### src/rtl/lfsr_word.sv
`default_nettype none
// ============================================================================
// Module   : lfsr_word
// Purpose  : Fibonacci LFSR that packs its bit stream into WORD_BITS-wide
//            words behind a valid/ready output, with seed reload, zero-lock
//            recovery and a pulse each time the state returns to the seed.
// Revision : 1.0 - initial release
// ============================================================================
module lfsr_word #(
  parameter int unsigned          NUM_BITS  = 16,
  parameter logic [NUM_BITS-1:0]  TAPS      = 16'hD008,
  parameter logic [NUM_BITS-1:0]  SEED      = 16'h0001,
  parameter int unsigned          WORD_BITS = 8
) (
  input  logic                 clk,
  input  logic                 rst_n,
  input  logic                 en,
  input  logic                 seed_load,
  input  logic [NUM_BITS-1:0]  seed_in,
  output logic [WORD_BITS-1:0] out_data,
  output logic                 out_valid,
  input  logic                 out_ready,
  output logic                 wrap
);

  // A one-bit counter is kept even for single-bit words so the compare below
  // stays well formed; it simply never leaves zero.
  localparam int unsigned       CNT_W    = (WORD_BITS > 1) ? $clog2(WORD_BITS) : 1;
  localparam logic [CNT_W-1:0]  CNT_LAST = CNT_W'(WORD_BITS - 1);

  logic [NUM_BITS-1:0]  sr;
  logic [NUM_BITS-1:0]  ref_seed;
  logic [CNT_W-1:0]     cnt;

  logic                 fb;
  logic                 emit;
  logic                 last;
  logic                 step;
  logic [NUM_BITS-1:0]  sr_next;
  logic [NUM_BITS-1:0]  seed_eff;
  logic [WORD_BITS-1:0] word_next;

  assign fb   = ^(sr & TAPS);
  assign emit = sr[NUM_BITS-1];
  assign last = (cnt == CNT_LAST);

  // Only the completing shift needs a free output slot; earlier bits of a
  // word can always be buffered in the assembly register.
  assign step = en && !seed_load && (!last || !out_valid || out_ready);

  // An all-zero state would lock up forever, so it is steered back to SEED.
  assign sr_next  = (sr == '0) ? SEED : {sr[NUM_BITS-2:0], fb};
  assign seed_eff = (seed_in == '0) ? SEED : seed_in;

  // The partial word is only meaningful when a word holds more than one bit.
  generate
    if (WORD_BITS == 1) begin : g_single
      assign word_next = emit;
    end else begin : g_multi
      // Bits already emitted for the word under construction, oldest at MSB.
      logic [WORD_BITS-2:0] asm_word;

      assign word_next = {asm_word, emit};

      // Collect emitted bits; a seed reload discards the partial word.
      always_ff @(posedge clk or negedge rst_n) begin
        if (!rst_n) begin
          asm_word <= '0;
        end else if (seed_load) begin
          asm_word <= '0;
        end else if (step) begin
          asm_word <= word_next[WORD_BITS-2:0];
        end
      end
    end
  endgenerate

  // Generator state: shift register, reference seed and bit counter.
  always_ff @(posedge clk or negedge rst_n) begin
    if (!rst_n) begin
      sr       <= SEED;
      ref_seed <= SEED;
      cnt      <= '0;
    end else if (seed_load) begin
      sr       <= seed_eff;
      ref_seed <= seed_eff;
      cnt      <= '0;
    end else if (step) begin
      sr  <= sr_next;
      cnt <= last ? '0 : cnt + CNT_W'(1);
    end
  end

  // Output word slot: a completing shift refills it even while the old word
  // is being consumed, so a continuous stream has no bubble.
  always_ff @(posedge clk or negedge rst_n) begin
    if (!rst_n) begin
      out_data  <= '0;
      out_valid <= 1'b0;
    end else if (step && last) begin
      out_data  <= word_next;
      out_valid <= 1'b1;
    end else if (out_valid && out_ready) begin
      out_valid <= 1'b0;
    end
  end

  // Period marker: flags the cycle after a shift lands back on the seed.
  always_ff @(posedge clk or negedge rst_n) begin
    if (!rst_n) begin
      wrap <= 1'b0;
    end else begin
      wrap <= step && (sr_next == ref_seed);
    end
  end

endmodule
`default_nettype wire

### config.mk
export PLATFORM = asap7
export DESIGN_NAME = lfsr_word
export DESIGN_NICKNAME = d
export VERILOG_FILES = /design/src/rtl/lfsr_word.sv
export SDC_FILE = /design/constraint.sdc
export NUM_CORES = 1
export LEC_CHECK = 0
export ABC_CLOCK_PERIOD_IN_PS = 325
export BUFFER_PORTS_ARGS = -buffer_cell BUFx2_ASAP7_75t_R
export CORE_AREA = 2 2 11.9 9.2
export CORNER = TC
export DETAILED_ROUTE_END_ITERATION = 16
export DIE_AREA = 0 0 13.9 11.2
export PLACE_DENSITY = 0.87
export SLEW_MARGIN = 20
export SYNTH_ARGS = -nofsm -noshare
export SYNTH_HDL_FRONTEND = slang
export SYNTH_SLANG_ARGS = --single-unit
### constraint.sdc
# times in ps, capacitances in fF
create_clock -name clk -period 325 [get_ports clk]
set_clock_uncertainty 5 [all_clocks]
set_input_delay 65 -clock clk [delete_from_list [all_inputs] [get_ports clk]]
set_output_delay 65 -clock clk [all_outputs]
set_load 5 [all_outputs]
### Yosys cells after proc, flatten, opt, wreduce, memory -nomap -nowiden

Cells that the tools add are included.

| word-level totals | value |
|---|---|
| output and inout bits | 10 |
| flip-flop bits (word level) | 52 |
| bits of input ports | 21 |

| operators by class | value |
|---|---|
| add/sub/neg operators | 1 |
| reductions and logical operators | 15 |
| eq/ne operators | 2 |
| mux-type cells | 11 |

Operators by type and width:

| operator | count |
|---|---|
| two-way mux 16 bit | 4 |
| zero test 16 bit | 2 |
| == test 16 bit | 1 |
| XOR reduction 16 bit | 1 |
| two-way mux 7 bit | 2 |
| two-way mux 3 bit | 3 |
| logical AND 1 bit | 5 |
| nonzero test 2 bit | 2 |
| adder 3 x 1 -> 3 bit, second input constant | 1 |
| == test 3 bit, second input constant | 1 |
| zero test 1 bit | 3 |
| logical OR 1 bit | 2 |
| two-way mux 1 bit | 2 |

### Longest topological paths before layout

Gate-level depths: netlist of run 1.

| depth | value |
|---|---|
| word-level depth | 7 |
| mapped depth | 7 |

### Worst setup path after synthesis of run 1

No wires, ideal clock.

| timing | value |
|---|---|
| path type | reg2reg |
| from | register cnt[0] |
| to | register out_data[0] |
| path slack | 37.3 ps |
| data arrival time | 263.9 ps |
| data required time | 301.2 ps |
| cell stages (with the launch flop) | 7 |
| clock period less this slack | 287.7 ps |
| path buffers | 2 |
| cells stage by stage | DFFASRHQNx1 > OR5x2 > NAND2x2 > OR5x1 > BUFx3 > BUFx3 > OA21x2 |

| on the way | value |
|---|---|
| cells in the longest elaborated chain, start to end | 6 |

Ends and longest elaborated chain:

| what | RTL line | RTL |
|---|---|---|
| start: declaration | 33 | `logic [CNT_W-1:0] cnt;` |
| start signal: assignment | 90 | `cnt <= last ? '0 : cnt + CNT_W'(1);` |
| == test 3 bit * | 45 | `assign last = (cnt == CNT_LAST);` |
| zero test 1 bit | 49 | `assign step = en && !seed_load && (!last \|\| !out_valid \|\| out_ready);` |
| logical OR 1 bit (2 in series) | 49 |  |
| logical AND 1 bit | 49 |  |
| logical AND 1 bit * | 100 | `end else if (step && last) begin` |
| end signal: assignment | 101 | `out_data <= word_next;` |
| end: declaration | 20 | `output logic [WORD_BITS-1:0] out_data,` |

Every way passes the cells marked *; elsewhere a longest branch is shown, timed or not.
A chain may end at the register's enable or synchronous reset.

### Final worst setup path of run 1

| timing | value |
|---|---|
| from | register cnt[1] |
| to | register sr[5] |

| on the way | value |
|---|---|
| cells in the longest elaborated chain, start to end | 6 |

Ends and longest elaborated chain:

| what | RTL line | RTL |
|---|---|---|
| == test 3 bit | 45 |  |
| zero test 1 bit | 49 |  |
| logical OR 1 bit (2 in series) | 49 |  |
| logical AND 1 bit | 49 |  |
| nonzero test 2 bit (no source line) | n/a |  |
| end signal: assignment | 89 | `sr <= sr_next;` |
| end: declaration | 31 | `logic [NUM_BITS-1:0] sr;` |

No other way between the ends.

==> impl_metrics.py, run 1 <==
metrics = {
    "run_status": {
        "outcome": "complete, no violations",
    },
    "hold_path": {
        "timing.hold.worst.class": "in -> async",
    },
    "placement": {
        "gp_congestion": 0.5827,
        "dp_worst_slack_ps": 24.36,
        "port-buffer-count": 30,
        "placed_cell_area_um2": 44.64,
        "post-dp-hpwl_um": 538.1,
    },
    "grt": {
        "grt_util_all_layers": 0.05658,
        "total_gr_overflow": 0,
        "grt_pass1_vias": 2284,
        "grt_pass1_wl_um": 1141,
        "grt_start_max_net_pins": 45,
    },
    "detailed_routing": {
        "ant_nets": 0,
        "highest_layer": "M5",
        "drc": 0,
        "routed-via-count": 2621,
        "first_pass_iters": 4,
        "total_routed_length_um": 727,
        "detail_route.wl_per_cell_um": 1.850,
        "avgViaCountPerCell": 6.669,
        "initialDrtViolationCount": 93,
        "detailroute.wirelength.m4_um": 84,
        "m2_layer_wirelength_in_the_final_routing_um": 260,
        "m3WireLength_um": 348,
    },
    "timing": {
        "setup_repair_after_global_routing_missed_its_margin": "no",
        "worst_slack_ps": 19.72,
        "timing.final.crit_period_ps": 305.3,
        "timing_hold_violations_final": 0,
        "setup-tns-final_ps": 0,
        "layout_worst_path_cycle_share": 0.9393,
        "setup-violations-final": 0,
        "maxClockFrequency_mhz": 3276,
        "slew_limit_fails": 0,
        "tightest_slew_ps": 148.1,
        "slew_headroom": 0.5372,
    },
    "synthesis": {
        "netlist-cell-type-count": 27,
        "ys_warn_count": 1,
        "mappedNetlistArea_um2": 39.42,
        "synth-seq-cells": 52,
        "post_synth_xor_area_fraction": 0.08136,
        "postSynthCellCount": 258,
        "post_synth_and_or_nand_nor_area_fraction": 0.1609,
        "largest_area_contributor_in_the_netlist": "DFFASRHQNx1_ASAP7_75t_R",
        "arithmetic_cell_share_of_the_synthesized_area_counting_full_adders_half_adders_and_majority_gates": 0,
        "synth_top_cell_area_share": 0.5000,
        "synth_comb_area_leader": "compound AO/OA/AOI/OAI gates",
        "yosysSeqAreaShare": 0.5000,
        "synthesis.area_per_instance_um2": 0.1528,
        "netlist_top_cells_area": "DFFASRHQNx1_ASAP7_75t_R 50%, XNOR2x2_ASAP7_75t_R 7.3%, OA211x2_ASAP7_75t_R 6.5%",
        "synth-compound-area-share": 0.1812,
    },
    "setup_path": {
        "worstSetupPathType": "reg -> reg",
        "timing.critical_path.arrival_ps": 358,
        "setup.worst_path.end_class": "flop",
        "timing.critical_path.max_delay_family": "simple AND/OR/NAND/NOR gates",
        "crit_fanout": 31,
        "timing.critical_path.slowest_stage_cell": "DFFASRHQNx1_ASAP7_75t_R",
        "timing.critical_path.required_ps": 378,
        "startpoint_type": "flop",
        "reg2reg_setup_slack_ps": 20,
        "crit_chain": "OR5x2, NAND2x2, BUFx6f, NAND2x1, OA211x2, AO21x2",
        "critical_path.max_stage_delay_ps": 80,
        "timing.critical_path.buf_inv": 1,
    },
    "final_layout": {
        "fill_cells": 343,
        "drive_above_1_share": 0.3284,
        "final_design_area_no_fill_um2": 45.58,
        "area.growth.synth_to_final_pct": 15.61,
        "total_nets_final": 361,
        "n_antenna_cell": 0,
    },
    "power_and_ir_drop": {
        "internal_power_mw": 0.2535,
        "switching_share": 0.3221,
        "total_power_mw": 0.3740,
        "p_sw_mw": 0.1205,
        "power_density_nw_per_um2": 8206,
        "seq_power_share": 0.480,
        "clock_power_frac": 0.275,
        "leakagePower_nw": 28.33,
        "maximum_ir_drop_on_the_vdd_rail_v": 0.002478,
        "combinationalPowerShare": 0.245,
    },
    "clocking": {
        "cts.sink_count": 52,
        "cts-buffers-inserted": 5,
        "cts_setup_buffers": 0,
        "clk_pin_slew_worst_paths_ps": 49,
        "h-tree-depth": 2,
        "cts_tree": "built",
        "worst_skew_pair.late_latency_ps": 61,
        "ctsRootBufferMaster": "BUFx2_ASAP7_75t_R",
        "max_buffers_root_to_sink": 2,
    },
    "floorplanning": {
        "floorplan.die.height_um": 11.20,
        "die-width_um": 13.90,
        "initial_utilization": 0.5714,
        "fp.dieArea_um2": 155.7,
        "core-area_um2": 68.99,
        "num_rows": 26,
        "io-pin-count": 31,
    },
    "run": {
        "timing.max_cap.violations": 0,
    },
}
## synthesized netlist by cell type (all sizes together)
cell type and n:
AND2 2, AND3 1, AND4 4, AND5 5
AO21 32, AOI21 1, AOI211 1, BUF 14
DFFASRHQN 52, INV 35, NAND2 30, NOR2 16
NOR3 1, OA21 11, OA211 22, OAI21 2
OR3 2, OR4 3, OR5 3, TIEHI 1
XNOR2 18, XOR2 2
## state kept, by name (all words and copies together) (netlist names)
name	count
ref_seed	16
sr	16
out_data	8
g_multi.asm_word	7
cnt	3
out_valid	1
wrap	1
## path summary, 6_finish.rpt
check | depth (start not counted) | startpoint | to
setup / recovery | 6 | cnt[1] | sr[5]
setup reg to reg | 6 | cnt[1] | sr[5]
hold reg to reg | 1 | g_multi.asm_word[6] | out_data[7]
hold / removal | 1 | rst_n | sr[13]
min in group clk | 2 | seed_in[8] | ref_seed[8]
max in group asynchronous | 2 | rst_n | sr[2]
## cell usage in the layout (no fill, tap or decap), types with 2 or more instances in the layout
cell and instances:
BUFx3_ASAP7_75t_R 5, TIEHIx1_ASAP7_75t_R 52, OA211x2_ASAP7_75t_R 22, NAND2x1_ASAP7_75t_R 29, NOR2x1_ASAP7_75t_R 16, BUFx2_ASAP7_75t_R 36, AND2x2_ASAP7_75t_R 2, OAI21x1_ASAP7_75t_R 2
AND5x1_ASAP7_75t_R 5, BUFx6f_ASAP7_75t_R 2, XNOR2x2_ASAP7_75t_R 18, INVx1_ASAP7_75t_R 35, AO21x1_ASAP7_75t_R 23, AND4x1_ASAP7_75t_R 4, XOR2x2_ASAP7_75t_R 2, DFFASRHQNx1_ASAP7_75t_R 52
OR3x1_ASAP7_75t_R 2, AO21x2_ASAP7_75t_R 9, OA21x2_ASAP7_75t_R 11, OR5x1_ASAP7_75t_R 2, OR4x1_ASAP7_75t_R 3
## area by class of cell
class                   count  area [um2]  area share
clock buffers               7      0.7436     0.01631
multi-input cells         156       16.69      0.3663
inverters                  35       1.531     0.03359
tie cells                  52       2.274     0.04990
repair buffers             38       2.989     0.06558
well taps                  52       1.516     0.03327
clock inverters             1      0.1166    0.002559
flip-flops and latches     52       19.71      0.4325
## metrics by stage
stage          std cells  hold WS, ps    util
3_3_place_gp         384        54.90  0.6471
5_1_grt              393        8.520  0.6606
6_report             393        10.20  0.6606
2_1_floorplan        309        33.33       -
4_1_cts              392        2.823  0.6596
3_5_place_dp         384        55.32  0.6471
## timing repair
action	in CTS	in global routing
gates resized for setup	0	0
endpoints found under the hold margin	0	1
hold buffers	0	1
## metal layers
metal | GRT usage | vias up
M4 | 0.01285 | 31
M6 | 0 | 0
M7 | 0 | -
M3 | 0.1064 | 193
M2 | 0.1338 | 1428
M1 | - | 969
M5 | 0.02361 | 0
## cell families (layout without fill, tap and decap cells)
| logic type | count (synthesis) | in the layout |
|---|---|---|
| other | 1 | 52 |
| XOR/XNOR | 20 | 20 |
| AND/OR/NAND/NOR | 67 | 67 |
| buffers and inverters | 49 | 81 |
| AO/OA/AOI/OAI | 69 | 69 |
| flip-flops | 52 | 52 |
## power by group through the flow
stage	Clock (mW)	Sequential, mW	Combinational, mW
after global placement	0	0.184	0.0896
after detailed placement	0	0.184	0.0906
final	0.103	0.179	0.0917
after global routing	0.110	0.180	0.0956
after CTS	0.103	0.179	0.0912
after floorplan	0	0.182	0.0750
Power figures use the tool's default switching activity.
==> inputs of run 2 (changes only) <==
Settings changed: CORE_AREA 2 2 11.9 9.2 to 2 2 15.9 11.9, DIE_AREA 0 0 13.9 11.2 to 0 0 17.9 13.9, PLACE_DENSITY 0.87 to 0.55.
==> impl_metrics.py, run 2 (synthesis gave the netlist of run 1 again) <==
metrics = {
    "grt": {
        "grt_util_all_layers": 0.03920,
        "total_gr_overflow": 0,
        "grt_pass1_wl_um": 1252,
        "grt_pass1_vias": 2281,
        "grt_start_max_net_pins": 48,
    },
    "timing": {
        "setup-tns-final_ps": 0,
        "worst_slack_ps": 32.56,
        "hold_ws_ps": 8.347,
        "maxClockFrequency_mhz": 3420,
        "timing_hold_violations_final": 0,
        "slew_limit_fails": 0,
        "slew_headroom": 0.5510,
        "timing.final.crit_period_ps": 292.4,
        "layout_worst_path_cycle_share": 0.8998,
        "tightest_slew_ps": 143.7,
        "setup_repair_after_global_routing_missed_its_margin": "no",
        "setup-violations-final": 0,
    },
    "placement": {
        "dp_worst_slack_ps": 29.88,
        "placed_cell_area_um2": 45.31,
        "post-dp-hpwl_um": 588.1,
        "gp_congestion": 0.5541,
        "port-buffer-count": 30,
    },
    "setup_path": {
        "regToRegStartpoint": "sr[3]",
        "setup.worst_path.end_class": "flop",
        "worstReg2RegEnd": "wrap",
        "r2r_cells": 5,
        "worstSetupPathType": "reg -> reg",
        "timing.critical_path.required_ps": 365,
        "startpoint_type": "flop",
        "reg2reg_setup_slack_ps": 33,
        "startpoint_of_the_most_critical_setup_path": "sr[3]",
        "crit_fanout": 5,
        "timing.critical_path.arrival_ps": 332,
    },
    "clocking": {
        "ctsRootBufferMaster": "BUFx4_ASAP7_75t_R",
        "cts_setup_buffers": 0,
        "worst_skew_pair.late_latency_ps": 62,
        "postCtsResizedCells": 0,
        "cts.sink_count": 52,
        "cts_tree": "built",
        "h-tree-depth": 2,
        "cts_hold_buffers": 0,
        "max_buffers_root_to_sink": 2,
        "clk_pin_slew_worst_paths_ps": 32,
        "cts-buffers-inserted": 5,
    },
    "floorplanning": {
        "core-area_um2": 134.4,
        "die-width_um": 17.90,
        "initial_utilization": 0.2934,
        "num_rows": 36,
        "fp.dieArea_um2": 248.8,
        "floorplan.die.height_um": 13.90,
        "io-pin-count": 31,
    },
    "hold_path": {
        "hold_path_endpoint": "out_valid",
        "timing.hold.worst_path_depth": 2,
        "timing.hold.worst.class": "in -> reg",
        "min-delay-start": "out_ready",
    },
    "detailed_routing": {
        "drc": 0,
        "initialDrtViolationCount": 95,
        "m2_layer_wirelength_in_the_final_routing_um": 368,
        "avgViaCountPerCell": 6.223,
        "ant_nets": 0,
        "first_pass_iters": 4,
        "total_routed_length_um": 810,
        "m3WireLength_um": 344,
        "routed-via-count": 2570,
        "detail_route.wl_per_cell_um": 1.961,
        "detailroute.wirelength.m4_um": 69,
    },
    "power_and_ir_drop": {
        "total_power_mw": 0.3729,
        "maximum_ir_drop_on_the_vdd_rail_v": 0.002401,
        "combinationalPowerShare": 0.247,
        "p_sw_mw": 0.1266,
        "internal_power_mw": 0.2463,
        "clock_power_frac": 0.271,
        "power_density_nw_per_um2": 8089,
        "switching_share": 0.3396,
        "seq_power_share": 0.482,
        "leakagePower_nw": 28.26,
    },
    "final_layout": {
        "area.growth.synth_to_final_pct": 16.94,
        "fill_cells": 629,
        "final_design_area_no_fill_um2": 46.10,
        "biggestRegsByFlops": "ref_seed (16), sr (16), out_data (8)",
        "drive_above_1_share": 0.3284,
        "total_nets_final": 361,
        "n_antenna_cell": 0,
        "layout.cells.most_common_list": "52 x DFFASRHQNx1_ASAP7_75t_R, 52 x TIEHIx1_ASAP7_75t_R, 35 x INVx1_ASAP7_75t_R",
    },
    "run": {
        "timing.max_cap.violations": 0,
    },
    "run_status": {
        "outcome": "complete, no violations",
    },
}
-- run 2: worst max-delay path, stage by stage (launching register included) --
cell and delay, ps:
DFFASRHQNx1_ASAP7_75t_R 85, XNOR2x2_ASAP7_75t_R 38, AND4x1_ASAP7_75t_R 29, AND5x1_ASAP7_75t_R 38, AND5x1_ASAP7_75t_R 38, AND5x1_ASAP7_75t_R 42
-- run 2: power groups by stage --
stage / combinational, mW / sequential [mW] / clock, mW
after floorplan: 0.0750 / 0.182 / 0
after global placement: 0.0918 / 0.184 / 0
after detailed placement: 0.0918 / 0.184 / 0
after CTS: 0.0923 / 0.180 / 0.102
after global routing: 0.0972 / 0.181 / 0.107
final: 0.0922 / 0.180 / 0.101
-- run 2: worst max-delay path by stage --
stage	cells after the start	end
after floorplan	6	out_data[0]
after global placement	7	sr[5]
after detailed placement	7	sr[8]
after CTS	5	wrap
after global routing	5	wrap
final	5	wrap
-- run 2: metal layers --
metal  vias to the layer above  share of wire  GRT usage
M7                           -              0          0
M6                           0         0.0037          0
M5                           2          0.028    0.01139
M4                          31          0.085    0.01718
M3                         117           0.42    0.06288
M2                        1451           0.45     0.1024
M1                         969              -          -
-- run 2: area by class of cell --
type	instances	area, um2	share of cell area
Multi-Input combinational cell	156	16.69	0.3621
Timing Repair Buffer	38	3.003	0.06515
Clock inverter	3	0.2770	0.006009
Clock buffer	5	0.5103	0.01107
Tap cell	72	2.100	0.04554
Inverter	35	1.531	0.03321
Tie cell	52	2.274	0.04934
Sequential cell	52	19.71	0.4276
-- run 2: metrics by stage --
stage,instances,utilization
floorplan,309,-
global placement,405,0.3372
detailed placement,405,0.3372
CTS,413,0.3431
global route,413,0.3431
finish,413,0.3431
==> inputs of run 3 (changes only) <==
--- a/config.mk
+++ b/config.mk
@@ -8,3 +8,3 @@
 export ABC_CLOCK_PERIOD_IN_PS = 325
-export BUFFER_PORTS_ARGS = -buffer_cell BUFx2_ASAP7_75t_R
+export BUFFER_PORTS_ARGS = -buffer_cell BUFx3_ASAP7_75t_R
 export CORE_AREA = 2 2 15.9 11.9
==> constraint.sdc (replaced) <==
# times in ps, capacitances in fF
create_clock -name clk -period 325 [get_ports clk]
set_clock_uncertainty 5 [all_clocks]
set_input_delay 16.25 -clock clk [delete_from_list [all_inputs] [get_ports clk]]
set_output_delay 16.25 -clock clk [all_outputs]
set_load 5 [all_outputs]
==> impl_metrics.py, run 3 (synthesis gave the netlist of run 1 again) <==
metrics = {
    "clocking": {
        "clk_pin_slew_worst_paths_ps": 32,
        "cts_tree": "built",
        "ctsRootBufferMaster": "BUFx4_ASAP7_75t_R",
        "h-tree-depth": 2,
        "max_buffers_root_to_sink": 2,
        "cts.sink_count": 52,
        "worst_skew_pair.late_latency_ps": 61,
        "cts-buffers-inserted": 5,
    },
    "floorplanning": {
        "floorplan.die.height_um": 13.90,
        "die-width_um": 17.90,
        "core-area_um2": 134.4,
        "initial_utilization": 0.2934,
        "fp.dieArea_um2": 248.8,
        "num_rows": 36,
        "io-pin-count": 31,
    },
    "power_and_ir_drop": {
        "switching_share": 0.3303,
        "combinationalPowerShare": 0.273,
        "maximum_ir_drop_on_the_vdd_rail_v": 0.002288,
        "internal_power_mw": 0.2574,
        "power_density_nw_per_um2": 7661,
        "leakagePower_nw": 33.23,
        "clock_power_frac": 0.259,
        "p_sw_mw": 0.1270,
        "seq_power_share": 0.468,
    },
    "detailed_routing": {
        "total_routed_length_um": 845,
        "detail_route.wl_per_cell_um": 1.825,
        "m3WireLength_um": 372,
        "ant_nets": 0,
        "m2_layer_wirelength_in_the_final_routing_um": 384,
        "drc": 0,
        "avgViaCountPerCell": 6.026,
        "routed-via-count": 2790,
        "detailroute.wirelength.m4_um": 67,
        "first_pass_iters": 4,
        "initialDrtViolationCount": 99,
    },
    "setup_path": {
        "crit_fanout": 44,
        "setup.worst_path.end_class": "flop",
        "timing.critical_path.slowest_stage_cell": "DFFASRHQNx1_ASAP7_75t_R",
        "crit_chain": "OR5x2, NAND2x2, BUFx10, NAND2x1, OA211x2, AO21x1, BUFx2",
        "timing.critical_path.buf_inv": 2,
        "critical_path.max_stage_delay_ps": 75,
        "worstSetupPathType": "reg -> reg",
        "timing.critical_path.arrival_ps": 364,
        "timing.critical_path.required_ps": 378,
        "timing.critical_path.max_delay_family": "simple AND/OR/NAND/NOR gates",
        "startpoint_type": "flop",
        "reg2reg_setup_slack_ps": 14,
    },
    "timing": {
        "setup_repair_after_global_routing_missed_its_margin": "no",
        "timing.final.crit_period_ps": 311.5,
        "setup-violations-final": 0,
        "maxClockFrequency_mhz": 3211,
        "setup-tns-final_ps": 0,
        "slew_headroom": 0.4765,
        "tightest_slew_ps": 167.5,
        "timing_hold_violations_final": 0,
        "slew_limit_fails": 0,
        "layout_worst_path_cycle_share": 0.9584,
    },
    "grt": {
        "total_gr_overflow": 0,
        "grt_pass1_vias": 2573,
        "grt_start_max_net_pins": 47,
        "grt_pass1_wl_um": 1327,
        "grt_util_all_layers": 0.04119,
    },
    "placement": {
        "post-dp-hpwl_um": 582.1,
        "gp_congestion": 0.5511,
        "port-buffer-count": 30,
    },
    "final_layout": {
        "layout.cells.most_common_list": "52 x DFFASRHQNx1_ASAP7_75t_R, 52 x TIEHIx1_ASAP7_75t_R, 51 x BUFx2_ASAP7_75t_R",
        "area.growth.synth_to_final_pct": 27.26,
        "finish.utilization": 0.3734,
        "biggestRegsByFlops": "ref_seed (16), sr (16), out_data (8)",
        "total_nets_final": 411,
        "fill_cells": 684,
        "n_antenna_cell": 0,
        "drive_above_1_share": 0.4143,
    },
    "hold_path": {
        "timing.hold.worst.class": "in -> reg",
    },
    "run": {
        "timing.max_cap.violations": 0,
    },
    "run_status": {
        "outcome": "complete, no violations",
    },
}
[run 3: cell types whose count changed in the layout (fill, tap and decap cells not counted), sizes merged]
cell,previous run,this run
BUF,43,94
INV,38,37
[run 3: final timing paths]
path                                     startpoint      endpoint  cells after the start
worst max-delay path                         cnt[2]         sr[4]                      7
worst min-delay path                    seed_in[12]  ref_seed[12]                      4
worst max register to register               cnt[2]         sr[4]                      7
worst min register to register  g_multi.asm_word[6]   out_data[7]                      1
max in group asynchronous                     rst_n   ref_seed[0]                      5
min in group asynchronous                     rst_n   ref_seed[2]                      5
[run 3: final cells by class]
type | instances | area (um2) | share of cell area
repair buffers | 88 | 7.086 | 0.1412
tie cells | 52 | 2.274 | 0.04534
clock buffers | 6 | 0.5832 | 0.01162
well taps | 72 | 2.100 | 0.04185
multi-input cells | 156 | 16.69 | 0.3328
flip-flops and latches | 52 | 19.71 | 0.3929
inverters | 35 | 1.531 | 0.03051
clock inverters | 2 | 0.1895 | 0.003778
[run 3: repair_timing]
action,4_1_cts,5_1_grt
endpoints found under the setup margin,0,1
hold endpoints to repair,67,9
setup buffers,0,3
gates resized for setup,0,0
hold buffers,44,6
[run 3: power by group through the flow]
stage | logic, mW | registers, mW | clock network (mW)
6_report | 0.105 | 0.180 | 0.0997
5_1_grt | 0.110 | 0.181 | 0.107
4_1_cts | 0.103 | 0.180 | 0.102
3_5_place_dp | 0.0934 | 0.185 | 0
3_3_place_gp | 0.0933 | 0.185 | 0
2_1_floorplan | 0.0750 | 0.182 | 0
[run 3: worst register-to-register path, delay by kind of cell (launching register included)]
kind            cells  stage delay [ps]
simple gates        3              115
buf+inv             2               55
flops               1               75
compound gates      2               60
[run 3: through the flow]
stage	hold slack, ps	area, um2	power (mW)	cells	worst slack [ps]
floorplan	-15.42	41.66	0.2572	309	37.33
global placement	25.29	45.49	0.2778	402	33.21
detailed placement	25.58	45.49	0.2779	402	33.27
CTS	0.1357	49.47	0.3846	454	17.76
global route	0.4176	50.17	0.3984	463	5.178
finish	1.703	50.17	0.3844	463	13.53
[run 3: routing by layer]
layer	track usage	vias up	share of wire
M5	0.01009	0	0.024
M7	0	-	0
M6	0	0	0
M1	-	1069	-
M4	0.01453	24	0.079
M3	0.07012	123	0.44
M2	0.1076	1574	0.45
